[config.mk]
export PLATFORM = asap7
export DESIGN_NAME = spine_out_arbiter
export DESIGN_NICKNAME = d
export VERILOG_FILES = /design/src/rtl/spine_pkg.sv /design/src/rtl/spine_rr_pick.sv /design/src/rtl/spine_out_arbiter.sv
export SDC_FILE = /design/constraint.sdc
export NUM_CORES = 1
export LEC_CHECK = 0
export BUFFER_PORTS_ARGS = -buffer_cell BUFx2_ASAP7_75t_R
export CAP_MARGIN = 5
export CORE_UTILIZATION = 35
export CORNER = BC
export DETAILED_ROUTE_END_ITERATION = 8
export PLACE_DENSITY = 0.68
export RECOVER_POWER = 25
export SYNTH_ARGS = -nofsm -noshare
export SYNTH_HDL_FRONTEND = slang
export SYNTH_HIERARCHICAL = 1
export SYNTH_MINIMUM_KEEP_SIZE = 0
export SYNTH_SLANG_ARGS = --single-unit
[constraint.sdc]
# times in ps, capacitances in fF
create_clock -name clk -period 390 [get_ports clk]
set_clock_uncertainty 10 [all_clocks]
set_input_delay 19.5 -clock clk [delete_from_list [all_inputs] [get_ports clk]]
set_output_delay 19.5 -clock clk [all_outputs]
set_load 2 [all_outputs]
[src/rtl/spine_pkg.sv]
// Shared definitions for the group spine router: port count,
// head-flit field positions and the output arbiter state encoding.
package spine_pkg;

    localparam int NUM_SPINE_PORTS = 11;
    localparam int SPINE_IDX_W     = $clog2(NUM_SPINE_PORTS);

    localparam int HEAD_DEST_MSB = 15;
    localparam int HEAD_DEST_LSB = 10;
    localparam int HEAD_LEN_MSB  = 9;
    localparam int HEAD_LEN_LSB  = 6;
    localparam int LEN_W         = HEAD_LEN_MSB - HEAD_LEN_LSB + 1;

    typedef enum logic [1:0] {
        IDLE,
        HEAD,
        BODY
    } arb_state_t;

endpackage

[src/rtl/spine_rr_pick.sv]
// Round-robin picker: first set request at or after rr_ptr,
// wrapping modulo N. Purely combinational.
module spine_rr_pick
    import spine_pkg::*;
#(
    parameter int N  = NUM_SPINE_PORTS,
    parameter int IW = $clog2(N)
) (
    input  logic [N-1:0]  req,
    input  logic [IW-1:0] rr_ptr,
    output logic [N-1:0]  pick,
    output logic [IW-1:0] idx,
    output logic          hit
);

    localparam int JW = IW + 1;

    logic [JW-1:0] j;

    always_comb begin
        pick = '0;
        idx  = '0;
        hit  = 1'b0;
        j    = '0;
        for (int i = 0; i < N; i++) begin
            j = {1'b0, rr_ptr} + JW'(i);
            if (j >= JW'(N)) begin
                j = j - JW'(N);
            end
            if (!hit && req[j[IW-1:0]]) begin
                hit            = 1'b1;
                idx            = j[IW-1:0];
                pick[j[IW-1:0]] = 1'b1;
            end
        end
    end

endmodule

[src/rtl/spine_out_arbiter.sv]
// Per-output-port packet arbiter: round-robin grant held for a whole
// packet, out-FIFO backpressure, and a watchdog for stalled owners.
module spine_out_arbiter
    import spine_pkg::*;
#(
    parameter int NUM_PORTS   = NUM_SPINE_PORTS,
    parameter int DWIDTH      = 16,
    parameter int WDOG_CYCLES = 32
) (
    input  logic                        clk,
    input  logic                        reset,
    input  logic [NUM_PORTS-1:0]        req,
    input  logic [NUM_PORTS*DWIDTH-1:0] in_data,
    input  logic [NUM_PORTS-1:0]        in_valid,
    output logic [NUM_PORTS-1:0]        pop,
    input  logic                        out_full,
    output logic [DWIDTH-1:0]           out_data,
    output logic                        out_valid,
    output logic [NUM_PORTS-1:0]        grant,
    output logic                        busy,
    output logic                        wdog_err
);

    localparam int IW = $clog2(NUM_PORTS);
    localparam int WW = $clog2(WDOG_CYCLES + 1);

    arb_state_t           state_q, state_d;
    logic [NUM_PORTS-1:0] grant_q, grant_d;
    logic [IW-1:0]        gidx_q, gidx_d;
    logic [IW-1:0]        rr_ptr_q, rr_ptr_d;
    logic [LEN_W-1:0]     cnt_q, cnt_d;
    logic [WW-1:0]        wdog_q, wdog_d;
    logic                 cool_q, cool_d;
    logic [DWIDTH-1:0]    out_data_q, out_data_d;
    logic                 out_valid_q, out_valid_d;
    logic                 wdog_err_q, wdog_err_d;

    logic [NUM_PORTS-1:0] pick;
    logic [IW-1:0]        pick_idx;
    logic                 pick_hit;
    logic [DWIDTH-1:0]    sel_flit;
    logic                 sel_valid;
    logic                 xfer;
    logic                 release_pkt;
    logic [LEN_W-1:0]     head_len;
    logic [IW-1:0]        nxt_ptr;

    spine_rr_pick #(
        .N  (NUM_PORTS),
        .IW (IW)
    ) u_pick (
        .req    (req),
        .rr_ptr (rr_ptr_q),
        .pick   (pick),
        .idx    (pick_idx),
        .hit    (pick_hit)
    );

    always_comb begin
        sel_flit = '0;
        for (int i = 0; i < NUM_PORTS; i++) begin
            if (gidx_q == IW'(i)) begin
                sel_flit = in_data[i*DWIDTH +: DWIDTH];
            end
        end
    end

    assign sel_valid = in_valid[gidx_q];
    assign xfer      = (state_q != IDLE) && sel_valid && !out_full;
    assign pop       = xfer ? grant_q : '0;
    assign head_len  = sel_flit[HEAD_LEN_MSB:HEAD_LEN_LSB];
    assign nxt_ptr   = (gidx_q == IW'(NUM_PORTS - 1)) ? '0 : gidx_q + 1'b1;

    always_comb begin
        state_d     = state_q;
        grant_d     = grant_q;
        gidx_d      = gidx_q;
        rr_ptr_d    = rr_ptr_q;
        cnt_d       = cnt_q;
        wdog_d      = wdog_q;
        cool_d      = cool_q;
        out_data_d  = out_data_q;
        out_valid_d = xfer;
        wdog_err_d  = 1'b0;
        release_pkt = 1'b0;

        if (xfer) begin
            out_data_d = sel_flit;
        end

        unique case (state_q)
            IDLE: begin
                // First IDLE cycle after a packet never re-grants.
                if (cool_q) begin
                    cool_d = 1'b0;
                end else if (pick_hit) begin
                    grant_d = pick;
                    gidx_d  = pick_idx;
                    state_d = HEAD;
                end
            end
            HEAD: begin
                if (xfer) begin
                    cnt_d = head_len;
                    if (head_len == '0) begin
                        release_pkt = 1'b1;
                    end else begin
                        state_d = BODY;
                    end
                end
            end
            BODY: begin
                if (xfer) begin
                    cnt_d = (cnt_q != '0) ? cnt_q - 1'b1 : '0;
                    if (cnt_q <= LEN_W'(1)) begin
                        release_pkt = 1'b1;
                    end
                end
            end
            default: begin
                state_d = IDLE;
            end
        endcase

        if (state_q != IDLE) begin
            if (xfer) begin
                wdog_d = '0;
            end else if (wdog_q == WW'(WDOG_CYCLES - 1)) begin
                release_pkt = 1'b1;
                wdog_err_d  = 1'b1;
            end else begin
                wdog_d = wdog_q + 1'b1;
            end
        end

        if (release_pkt) begin
            state_d  = IDLE;
            grant_d  = '0;
            rr_ptr_d = nxt_ptr;
            cnt_d    = '0;
            wdog_d   = '0;
            cool_d   = 1'b1;
        end
    end

    always_ff @(posedge clk) begin
        if (reset) begin
            state_q     <= IDLE;
            grant_q     <= '0;
            gidx_q      <= '0;
            rr_ptr_q    <= '0;
            cnt_q       <= '0;
            wdog_q      <= '0;
            cool_q      <= 1'b0;
            out_data_q  <= '0;
            out_valid_q <= 1'b0;
            wdog_err_q  <= 1'b0;
        end else begin
            state_q     <= state_d;
            grant_q     <= grant_d;
            gidx_q      <= gidx_d;
            rr_ptr_q    <= rr_ptr_d;
            cnt_q       <= cnt_d;
            wdog_q      <= wdog_d;
            cool_q      <= cool_d;
            out_data_q  <= out_data_d;
            out_valid_q <= out_valid_d;
            wdog_err_q  <= wdog_err_d;
        end
    end

    assign grant     = grant_q;
    assign out_data  = out_data_q;
    assign out_valid = out_valid_q;
    assign wdog_err  = wdog_err_q;
    assign busy      = (state_q != IDLE);

endmodule

==> results of run 1 <==
-- cells in the final DEF, fill, tap and decap left out, types with 3 or more instances in the layout --
cell type | synthesis | routed
OA33x2 | 4 | 4
NOR3x1 | 5 | 5
NAND2x1 | 57 | 57
OR3x2 | 3 | 3
INVx2 | 5 | 5
BUFx6f | 13 | 20
AND4x1 | 22 | 23
OR3x1 | 56 | 56
BUFx3 | 26 | 68
NOR2x1 | 20 | 20
DFFHQNx1 | 50 | 50
BUFx4 | 0 | 5
OA211x2 | 67 | 67
AOI211x1 | 14 | 14
BUFx2 | 64 | 244
AO31x2 | 5 | 5
NAND3x1 | 3 | 3
OR4x1 | 25 | 25
AO211x2 | 3 | 3
OAI21x1 | 18 | 18
OA31x2 | 4 | 4
OR2x2 | 27 | 27
AO222x2 | 38 | 38
AO22x1 | 11 | 11
AO32x1 | 56 | 56
AOI21x1 | 17 | 17
AND2x2 | 91 | 91
XNOR2x2 | 14 | 14
INVx1 | 85 | 81
AND2x4 | 4 | 4
OA21x2 | 50 | 50
AO21x1 | 93 | 93
AO221x1 | 39 | 39
AOI221x1 | 5 | 5
AOI22x1 | 4 | 4
INVx3 | 1 | 4
AND3x1 | 61 | 61
-- cell type report --
type                       instances  area [µm²]
clock buffer                       5       0.510
timing repair buffer             332        26.7
inverter                          91        4.21
fill                            1710         197
sequential                        50        14.6
clock inverter                     3       0.350
multi-input combinational        839        92.6
tap                              136        3.97
-- power by group --
part           internal (W)  switching [W]
logic              0.000415       0.000432
clock network     0.0000390      0.0000759
registers          0.000254      0.0000288
total              0.000708       0.000537
-- repair_timing --
item                       CTS  global route
hold buffers                 3             0
hold endpoints to repair     2             0
setup endpoints to repair    0            15
resized for setup            0             8
setup buffers                0             8
-- state kept, by name, indices dropped and copies added, names as in the netlist --
signal / cells
cool_q: 1
grant: 11
out_valid: 1
wdog_q: 6
state_q: 2
cnt_q: 4
gidx_q: 4
rr_ptr_q: 4
wdog_err: 1
out_data: 16
-- path summary, 6_finish.rpt --
kind | endpoint | slack (ps) | depth (start not counted)
max | gidx_q[0] | 4 | 14
min | out_data[14] | 5 | 5
min reg2reg | wdog_q[5] | 36 | 2
max reg2reg | gidx_q[0] | 4 | 14
-- metal layers --
metal | up-vias | GRT usage [%] | part of all wire, %
M1 | 4650 | - | -
M2 | 6787 | 27.7 | 34
M3 | 1501 | 22.6 | 46
M4 | 174 | 3.55 | 17
M5 | 2 | 2.57 | 3.6
M6 | 0 | 0 | 0
M7 | - | 0 | 0
-- Yosys cell counts (17+ instances only) --
| cell type | instances |
|---|---|
| AO21x1 | 93 |
| AND2x2 | 91 |
| INVx1 | 85 |
| OA211x2 | 67 |
| BUFx2 | 64 |
| AND3x1 | 61 |
| NAND2x1 | 57 |
| AO32x1 | 56 |
| OR3x1 | 56 |
| DFFHQNx1 | 50 |
| OA21x2 | 50 |
| AO221x1 | 39 |
| AO222x2 | 38 |
| OR2x2 | 27 |
| BUFx3 | 26 |
| OR4x1 | 25 |
| AND4x1 | 22 |
| NOR2x1 | 20 |
| OAI21x1 | 18 |
| AOI21x1 | 17 |
-- worst min-delay path: cells and delay by family --
kind                   cells  cell delay [ps]
buffers and inverters      3               28
AOI/OAI and AO/OA          2               25
-- per-stage QoR --
step	utilization, %	hold slack [ps]	total power [W]	setup slack, ps
3_3_place_gp	41.3	30.2	0.00111	2.95
4_1_cts	41.7	3.07	0.00123	0.282
5_1_grt	42.0	3.24	0.00128	-0.322
2_1_floorplan	-	15.5	0.000960	22.5
6_report	42.0	4.77	0.00125	3.77
3_5_place_dp	41.3	30.3	0.00112	-1.15
-- kinds of logic (layout without fill, tap and decap cells) --
family,after synthesis,after routing
compound gates,435,435
simple gates,387,388
buf+inv,199,431
flops,50,50
xor+xnor,14,14
fa+ha+maj,2,2
==> results.sh, run 1 <==
export IMPL_fp_dieW_um=20.6
export IMPL_dr_pass1_iters=4
export IMPL_synth_area_um2=121
export IMPL_yosys_area_share_simple_pct=29.8
export IMPL_timing_final_crit_period_ps=386
export IMPL_crit_chain="INVx4, INVx2, BUFx6f, XNOR2x2, AND4x1, NOR3x1, AO221x2, AND4x1, BUFx6f, AND3x4, AO222x2, OR3x1, OR3x2, OA211x2"
export IMPL_hold_start="in_data[110]"
export IMPL_min_period_over_period_pct=99.0
export IMPL_wl_m3_um=1980
export IMPL_grt_pass1_wl_um=6390
export IMPL_clockBufferDepth=2
export IMPL_ys_warn_count=33
export IMPL_grt_pass1_vias=11174
export IMPL_ios=242
export IMPL_relSlewSlack_pct=65.2
export IMPL_synth_xor_area_share_pct=1.86
export IMPL_ys_flop_type="DFFHQNx1"
export IMPL_drc=0
export IMPL_synth_compound_area_share_pct=44.7
export IMPL_antennaDiodeCount=0
export IMPL_grt_ovfl_total=0
export IMPL_start_util_pct=35.4
export IMPL_synth_area_leaders="DFFHQNx1 12%, AO21x1 6.7%, AND2x2 6.6%"
export IMPL_finalNetCount=1520
export IMPL_yosysTopAreaCellShare_pct=12.1
export IMPL_arrival_ps=420
export IMPL_wl_m2_um=1470
export IMPL_dp_cells=1436
export IMPL_portBuffers=241
export IMPL_maxCapViolCount=0
export IMPL_cp_slowest_stage_delay_ps=47
export IMPL_synth_largest_area_cell="DFFHQNx1"
export IMPL_grt_total_usage_pct=11.6
export IMPL_crit_family="simple AND/OR/NAND/NOR gates"
export IMPL_via_per_inst=9.01
export IMPL_fmax_mhz=2590
export IMPL_dieHeight_um=20.6
export IMPL_wl_m4_um=732
export IMPL_setup_viol=0
export IMPL_netlist_instances=1087
export IMPL_hpwl_um=3390
export IMPL_synth_nets=1288
export IMPL_wire_per_inst_um=2.98
export IMPL_cts_tree="built"
export IMPL_tns_ps=0
export IMPL_dieArea_um2=423
export IMPL_async_flop_share_pct=0
export IMPL_synthAdderAreaFrac_pct=0.218
export IMPL_synth_comb_area_leader="compound AO/OA/AOI/OAI gates"
export IMPL_drtIter0Drc=454
export IMPL_r2r_start="rr_ptr_q[1]"
export IMPL_clock_latency_ps=45
export IMPL_htreeDepth=2
export IMPL_ys_ff_latch=50
export IMPL_startpoint="rr_ptr_q[1]"
export IMPL_drv_slew=0
export IMPL_hold_violations=0
export IMPL_area_growth_pct=18.5
export IMPL_vias=13114
export IMPL_critPathKind="reg2reg"
export IMPL_placed_area_um2=141
export IMPL_rows=68
export IMPL_cp_start_kind="register"
export IMPL_ir_drop_v=0.00274
export IMPL_slowest_stage="DFFHQNx1"
export IMPL_synthDistinctLibCells=52
export IMPL_clkTransAtPathRegs_ps=25
export IMPL_avgSynthCellArea_um2=0.111
export IMPL_drt_total_wl_um=4340
export IMPL_power_leakage_nw=106
export IMPL_cts_buffers=5
export IMPL_finalNonFillerCells=1456
export IMPL_cts_root_buf="BUFx4"
export IMPL_p_per_area_nw_per_um2=8710
export IMPL_status="completed"
export IMPL_finalInstanceArea_um2=143
export IMPL_core_um2=340
export IMPL_worst_path_buf_inv=4
export IMPL_ant_nets=0
export IMPL_crit_required_ps=424
export IMPL_worstMarginPinSlew_ps=111
export IMPL_ys_seq_area_share_pct=12.1
export IMPL_grt_max_degree=40
export IMPL_cts_sinks=50
export IMPL_crit_path_end_kind="register"
export IMPL_gp_congestion=0.681
export IMPL_hp_class="in2reg"
export IMPL_drive_above_1_share_pct=51.3
export IMPL_cp_max_fo=23
No activity file was read; power rests on OpenSTA's default activity.
==> inputs of run 2 (changes only) <==
Settings changed: SYNTH_HIERARCHICAL 1 to unset, SYNTH_MINIMUM_KEEP_SIZE 0 to unset.
==> run 2 against run 1 <==
  * Combinational power rose by 39%
  * Total power increased by 35%
  * Synthesized area grew 3.8%
  * Critical path depth is 2 lower
  * Die area up 3.4%
==> results.sh, run 2 <==
export IMPL_yosysTopAreaCellShare_pct=11.7
export IMPL_hp_class="in2reg"
export IMPL_layout_commonest_cell="BUFx2"
export IMPL_wl_m2_um=1540
export IMPL_utilization_pct=41.5
export IMPL_r2r_slack_ps=5
export IMPL_grt_pass1_vias=11601
export IMPL_core_um2=351
export IMPL_ios=242
export IMPL_drv_slew=0
export IMPL_crit_required_ps=426
export IMPL_clockBufferDepth=2
export IMPL_maxCapViolCount=0
export IMPL_cp_start_kind="register"
export IMPL_m3_usage_pct=21.3
export IMPL_tns_ps=0
export IMPL_grt_total_usage_pct=12.2
export IMPL_dieHeight_um=20.9
export IMPL_synth_area_leaders="DFFHQNx1 12%, AO32x1 6.6%, AND2x2 5.7%"
export IMPL_hold_violations=0
export IMPL_portBuffers=241
export IMPL_cts_tree="built"
export IMPL_startpoint="rr_ptr_q[3]"
export IMPL_ys_ff_latch=50
export IMPL_fp_dieW_um=20.9
export IMPL_grt_max_degree=32
export IMPL_critPathKind="reg2reg"
export IMPL_via_per_inst=9.35
export IMPL_power_leakage_nw=104
export IMPL_yosys_top_cells_count="85 x BUFx2, 82 x AND2x2, 77 x AO21x1, 71 x AO32x1, 70 x AND3x1"
export IMPL_ys_warn_count=1
export IMPL_p_per_area_nw_per_um2=11500
export IMPL_mostFrequentLayoutCells="246 x BUFx2, 81 x AND2x2, 77 x AO21x1"
export IMPL_cp_max_fo=16
export IMPL_wl_m4_um=894
export IMPL_dieArea_um2=437
export IMPL_relSlewSlack_pct=67.2
export IMPL_dr_pass1_iters=4
export IMPL_ant_nets=0
export IMPL_busiest_layer="M2"
export IMPL_hpwl_um=3690
export IMPL_crit_family="compound AO/OA/AOI/OAI gates"
export IMPL_status="completed"
export IMPL_netlist_instances=1114
export IMPL_drive_above_1_share_pct=46.7
export IMPL_synth_largest_area_cell="DFFHQNx1"
export IMPL_area_growth_pct=16.5
export IMPL_clkTransAtPathRegs_ps=27
export IMPL_cp_slowest_stage_delay_ps=60
export IMPL_drt_total_wl_um=4710
export IMPL_gr_usage_m4_pct=5.61
export IMPL_rows=69
export IMPL_slowest_stage="DFFHQNx2"
export IMPL_r2r_start="rr_ptr_q[3]"
export IMPL_cts_sinks=50
export IMPL_m2_usage_pct=29.3
export IMPL_ir_drop_v=0.00454
export IMPL_drc=0
export IMPL_vias=13646
export IMPL_fmax_mhz=2590
export IMPL_ys_seq_area_share_pct=11.7
export IMPL_arrival_ps=421
export IMPL_worstMarginPinSlew_ps=105
export IMPL_grt_ovfl_total=0
export IMPL_htreeDepth=2
export IMPL_min_period_over_period_pct=98.8
export IMPL_dp_slack_ps=2.17
export IMPL_start_util_pct=35.6
export IMPL_avgSynthCellArea_um2=0.112
export IMPL_cts_buffers=5
export IMPL_cts_root_buf="BUFx4"
export IMPL_largest_reg_flops=16
export IMPL_timing_final_crit_period_ps=385
export IMPL_synth_area_um2=125
export IMPL_wl_m3_um=1960
export IMPL_synth_nets=1315
export IMPL_antennaDiodeCount=0
export IMPL_async_flop_share_pct=0
export IMPL_crit_path_end_kind="register"
export IMPL_rsz0062_at_grt="false"
export IMPL_wire_per_inst_um=3.23
export IMPL_grt_pass1_wl_um=6740
export IMPL_clock_latency_ps=48
export IMPL_timing_final_ws_setup_ps=4.55
export IMPL_synthDistinctLibCells=48
export IMPL_worst_path_buf_inv=2
export IMPL_gp_congestion=0.696
export IMPL_setup_viol=0
export IMPL_crit_chain="BUFx6f, NOR2x1, AO21x1, NOR2x1, OA33x2, OA21x2, BUFx3, AND2x2, AO222x2, AO21x1, OR5x1, OA211x2"
export IMPL_drtIter0Drc=517
export IMPL_finalNetCount=1522
export IMPL_fill_cells=1826
export IMPL_ys_flop_type="DFFHQNx1"
export IMPL_hold_start="reset"
export IMPL_synth_most_common_cell="BUFx2"
-- run 2: changes by cell type in the layout (fill, tap and decap cells not counted), sizes merged, moves of 10 or more --
cell   change
AO32      +15
AO22      +14
OA211     -10
AO21      -17
INV       -25
BUF       -10
NOR2      +23
OR4       +12
AOI21     +11
AO222     -11
-- run 2: cell families after synthesis --
kind of cell / Yosys count / share of synthesized area [%]
and+or+nand+nor: 418 / 31.4
buffers and inverters: 188 / 10.6
adders and majority gates: 1 / 0.105
DFF: 50 / 11.7
xor gates and xnor gates: 16 / 2.05
AOI/OAI and AO/OA: 441 / 44.2
-- run 2: per-stage QoR --
stage	cell area, µm²	hold WS [ps]	total power [W]	cells
3_3_place_gp	144	27.7	0.00151	1447
6_report	146	1.06	0.00168	1460
4_1_cts	146	0.0164	0.00167	1460
2_1_floorplan	125	4.23	0.00129	1114
5_1_grt	146	2.99	0.00173	1460
3_5_place_dp	144	27.9	0.00152	1447
-- run 2: worst paths after layout --
| kind | cells after the start | to |
|---|---|---|
| worst min register to register | 1 | cool_q |
| worst max register to register | 12 | gidx_q[3] |
| worst min-delay path | 4 | cool_q |
| worst max-delay path | 12 | gidx_q[3] |
-- run 2: routing by layer --
metal | part of all wire (%) | up-vias
M1 | - | 4769
M2 | 33 | 6927
M3 | 42 | 1656
M4 | 19 | 284
M5 | 6.7 | 8
M6 | 0.11 | 2
M7 | 0 | -
-- run 2: what timing repair did --
| item | CTS | global route |
|---|---|---|
| hold buffers | 5 | 0 |
| gates resized for setup | 0 | 2 |
| setup buffers | 0 | 0 |
| endpoints found under the hold margin | 5 | 0 |
| setup endpoints to repair | 0 | 10 |
-- run 2: area by class of cell --
class	instances	area, µm²	area share, %
multi-input cells	876	97.4	66.8
flip-flops and latches	50	14.6	10.0
inverters	67	3.00	2.06
repair buffers	321	25.6	17.6
clock buffers	6	0.948	0.650
clock inverters	2	0.219	0.150
well taps	138	4.02	2.76
-- run 2: report_power, final --
| group | switching (W) | leakage [nW] | internal [W] |
|---|---|---|---|
| Sequential | 0.0000553 | 8.30 | 0.000298 |
| Clock | 0.0000793 | 1.02 | 0.0000699 |
| Combinational | 0.000628 | 94.4 | 0.000549 |
| Total | 0.000763 | 104 | 0.000918 |
-- run 2: worst reg2reg max path, delay by kind of cell, from the launching register on --
kind	cells	stage delay, ps
flip-flops	1	60
AO/OA/AOI/OAI	6	165
AND/OR/NAND/NOR	4	103
buffers and inverters	2	45
==> inputs of run 3 (changes only) <==
Settings changed: PLACE_DENSITY 0.68 to unset.
==> run 3 against run 2 <==
  * Combinational power about the same
  * Sequential power grew 2%
  * Clock power shrank 23%
  * Setup slack worse by 3.6 ps
==> results.sh, run 3 (synthesized netlist as in run 2, its figures left out) <==
export IMPL_status="completed"
export IMPL_gp_congestion=0.675
export IMPL_rows=69
export IMPL_reg2reg_depth=11
export IMPL_crit_path_end_kind="register"
export IMPL_maxCapViolCount=0
export IMPL_dieHeight_um=20.9
export IMPL_portBuffers=241
export IMPL_grt_total_usage_pct=12.6
export IMPL_fill_cells=1818
export IMPL_via_per_inst=9.33
export IMPL_cts_buffers=5
export IMPL_arrival_ps=418
export IMPL_p_per_area_nw_per_um2=11300
export IMPL_critPathKind="reg2reg"
export IMPL_tns_ps=0
export IMPL_drt_total_wl_um=4810
export IMPL_drc=0
export IMPL_min_period_over_period_pct=99.8
export IMPL_core_um2=351
export IMPL_mostFrequentLayoutCells="245 x BUFx2, 82 x AND2x2, 77 x AO21x1"
export IMPL_area_growth_pct=15.9
export IMPL_drv_slew=0
export IMPL_finalNetCount=1518
export IMPL_cp_start_kind="register"
export IMPL_ant_nets=0
export IMPL_ios=242
export IMPL_hold_violations=0
export IMPL_cp_max_fo=17
export IMPL_clkTransAtPathRegs_ps=25
export IMPL_setup_viol=0
export IMPL_start_util_pct=35.6
export IMPL_fmax_mhz=2570
export IMPL_dr_pass1_iters=4
export IMPL_drtIter0Drc=484
export IMPL_hp_class="in2reg"
export IMPL_relSlewSlack_pct=68.9
export IMPL_cts_sinks=50
export IMPL_crit_required_ps=419
export IMPL_ir_drop_v=0.00420
export IMPL_largest_reg_flops=16
export IMPL_antennaDiodeCount=0
export IMPL_hpwl_um=3790
export IMPL_power_leakage_nw=103
export IMPL_drive_above_1_share_pct=46.5
export IMPL_htreeDepth=2
export IMPL_grt_pass1_vias=11576
export IMPL_dieArea_um2=437
export IMPL_wire_per_inst_um=3.30
export IMPL_cts_setup_buffers=0
export IMPL_cts_tree="built"
export IMPL_fp_dieW_um=20.9
export IMPL_vias=13587
export IMPL_cts_root_buf="BUFx4"
export IMPL_hold_worst_slack_ps=7.14
export IMPL_timing_final_crit_period_ps=389
export IMPL_clockBufferDepth=2
export IMPL_clock_latency_ps=48
export IMPL_min_path_cells=4
export IMPL_grt_pass1_wl_um=6840
export IMPL_rsz0062_at_grt="false"
export IMPL_layout_commonest_cell="BUFx2"
export IMPL_grt_ovfl_total=0
export IMPL_grt_max_degree=41
export IMPL_worstMarginPinSlew_ps=99.6
## run 3: area by class of cell
cell class / instances / area [µm²] / share of cell area, %
Clock buffer: 5 / 0.510 / 0.352
Clock inverter: 3 / 0.306 / 0.211
Inverter: 67 / 3.00 / 2.07
Multi-Input combinational cell: 876 / 97.5 / 67.2
Sequential cell: 50 / 14.6 / 10.1
Tap cell: 138 / 4.02 / 2.77
Timing Repair Buffer: 317 / 25.1 / 17.3
## run 3: path summary, 6_finish.rpt
kind / start / end / slack [ps]
min: reset / gidx_q[2] / 7
max reg2reg: rr_ptr_q[0] / grant[1] / 0.9
max: rr_ptr_q[0] / grant[1] / 0.9
min reg2reg: cool_q / cool_q / 30
## run 3: critical path, stage by stage, from the launching register on
cell      delay [ps]
DFFHQNx2          60
INVx2             28
BUFx6f            25
AND2x2            21
AO32x1            23
AO221x1           28
AO221x1           25
OR5x1             46
NOR2x1            37
AO32x1            30
OR3x1             14
OA211x2           19
## run 3: layer usage
metal,track usage (%),wire length (µm)
M6,0,2
M7,0,0
M4,4.85,784
M2,30.5,1660
M5,4.03,325
M3,22.4,2040
## run 3: timing repair
item                                   4_1_cts  5_1_grt
hold buffers                                 4        0
setup endpoints to repair                    0        4
gates resized for setup                      0        2
endpoints found under the hold margin        5        0
## run 3: power by group
| group | internal, W | total, W | switching (W) |
|---|---|---|---|
| Clock | 0.0000376 | 0.000114 | 0.0000760 |
| Combinational | 0.000544 | 0.00117 | 0.000628 |
| Sequential | 0.000298 | 0.000360 | 0.0000617 |
## run 3: through the flow
step	total power (W)	worst slack, ps	instances	area (µm²)	util [%]
2_1_floorplan	0.00129	47.4	1114	125	-
3_3_place_gp	0.00152	15.7	1444	144	40.9
3_5_place_dp	0.00152	12.0	1444	144	40.9
4_1_cts	0.00163	12.5	1456	145	41.3
5_1_grt	0.00169	2.22	1456	145	41.3
6_report	0.00165	0.924	1456	145	41.3
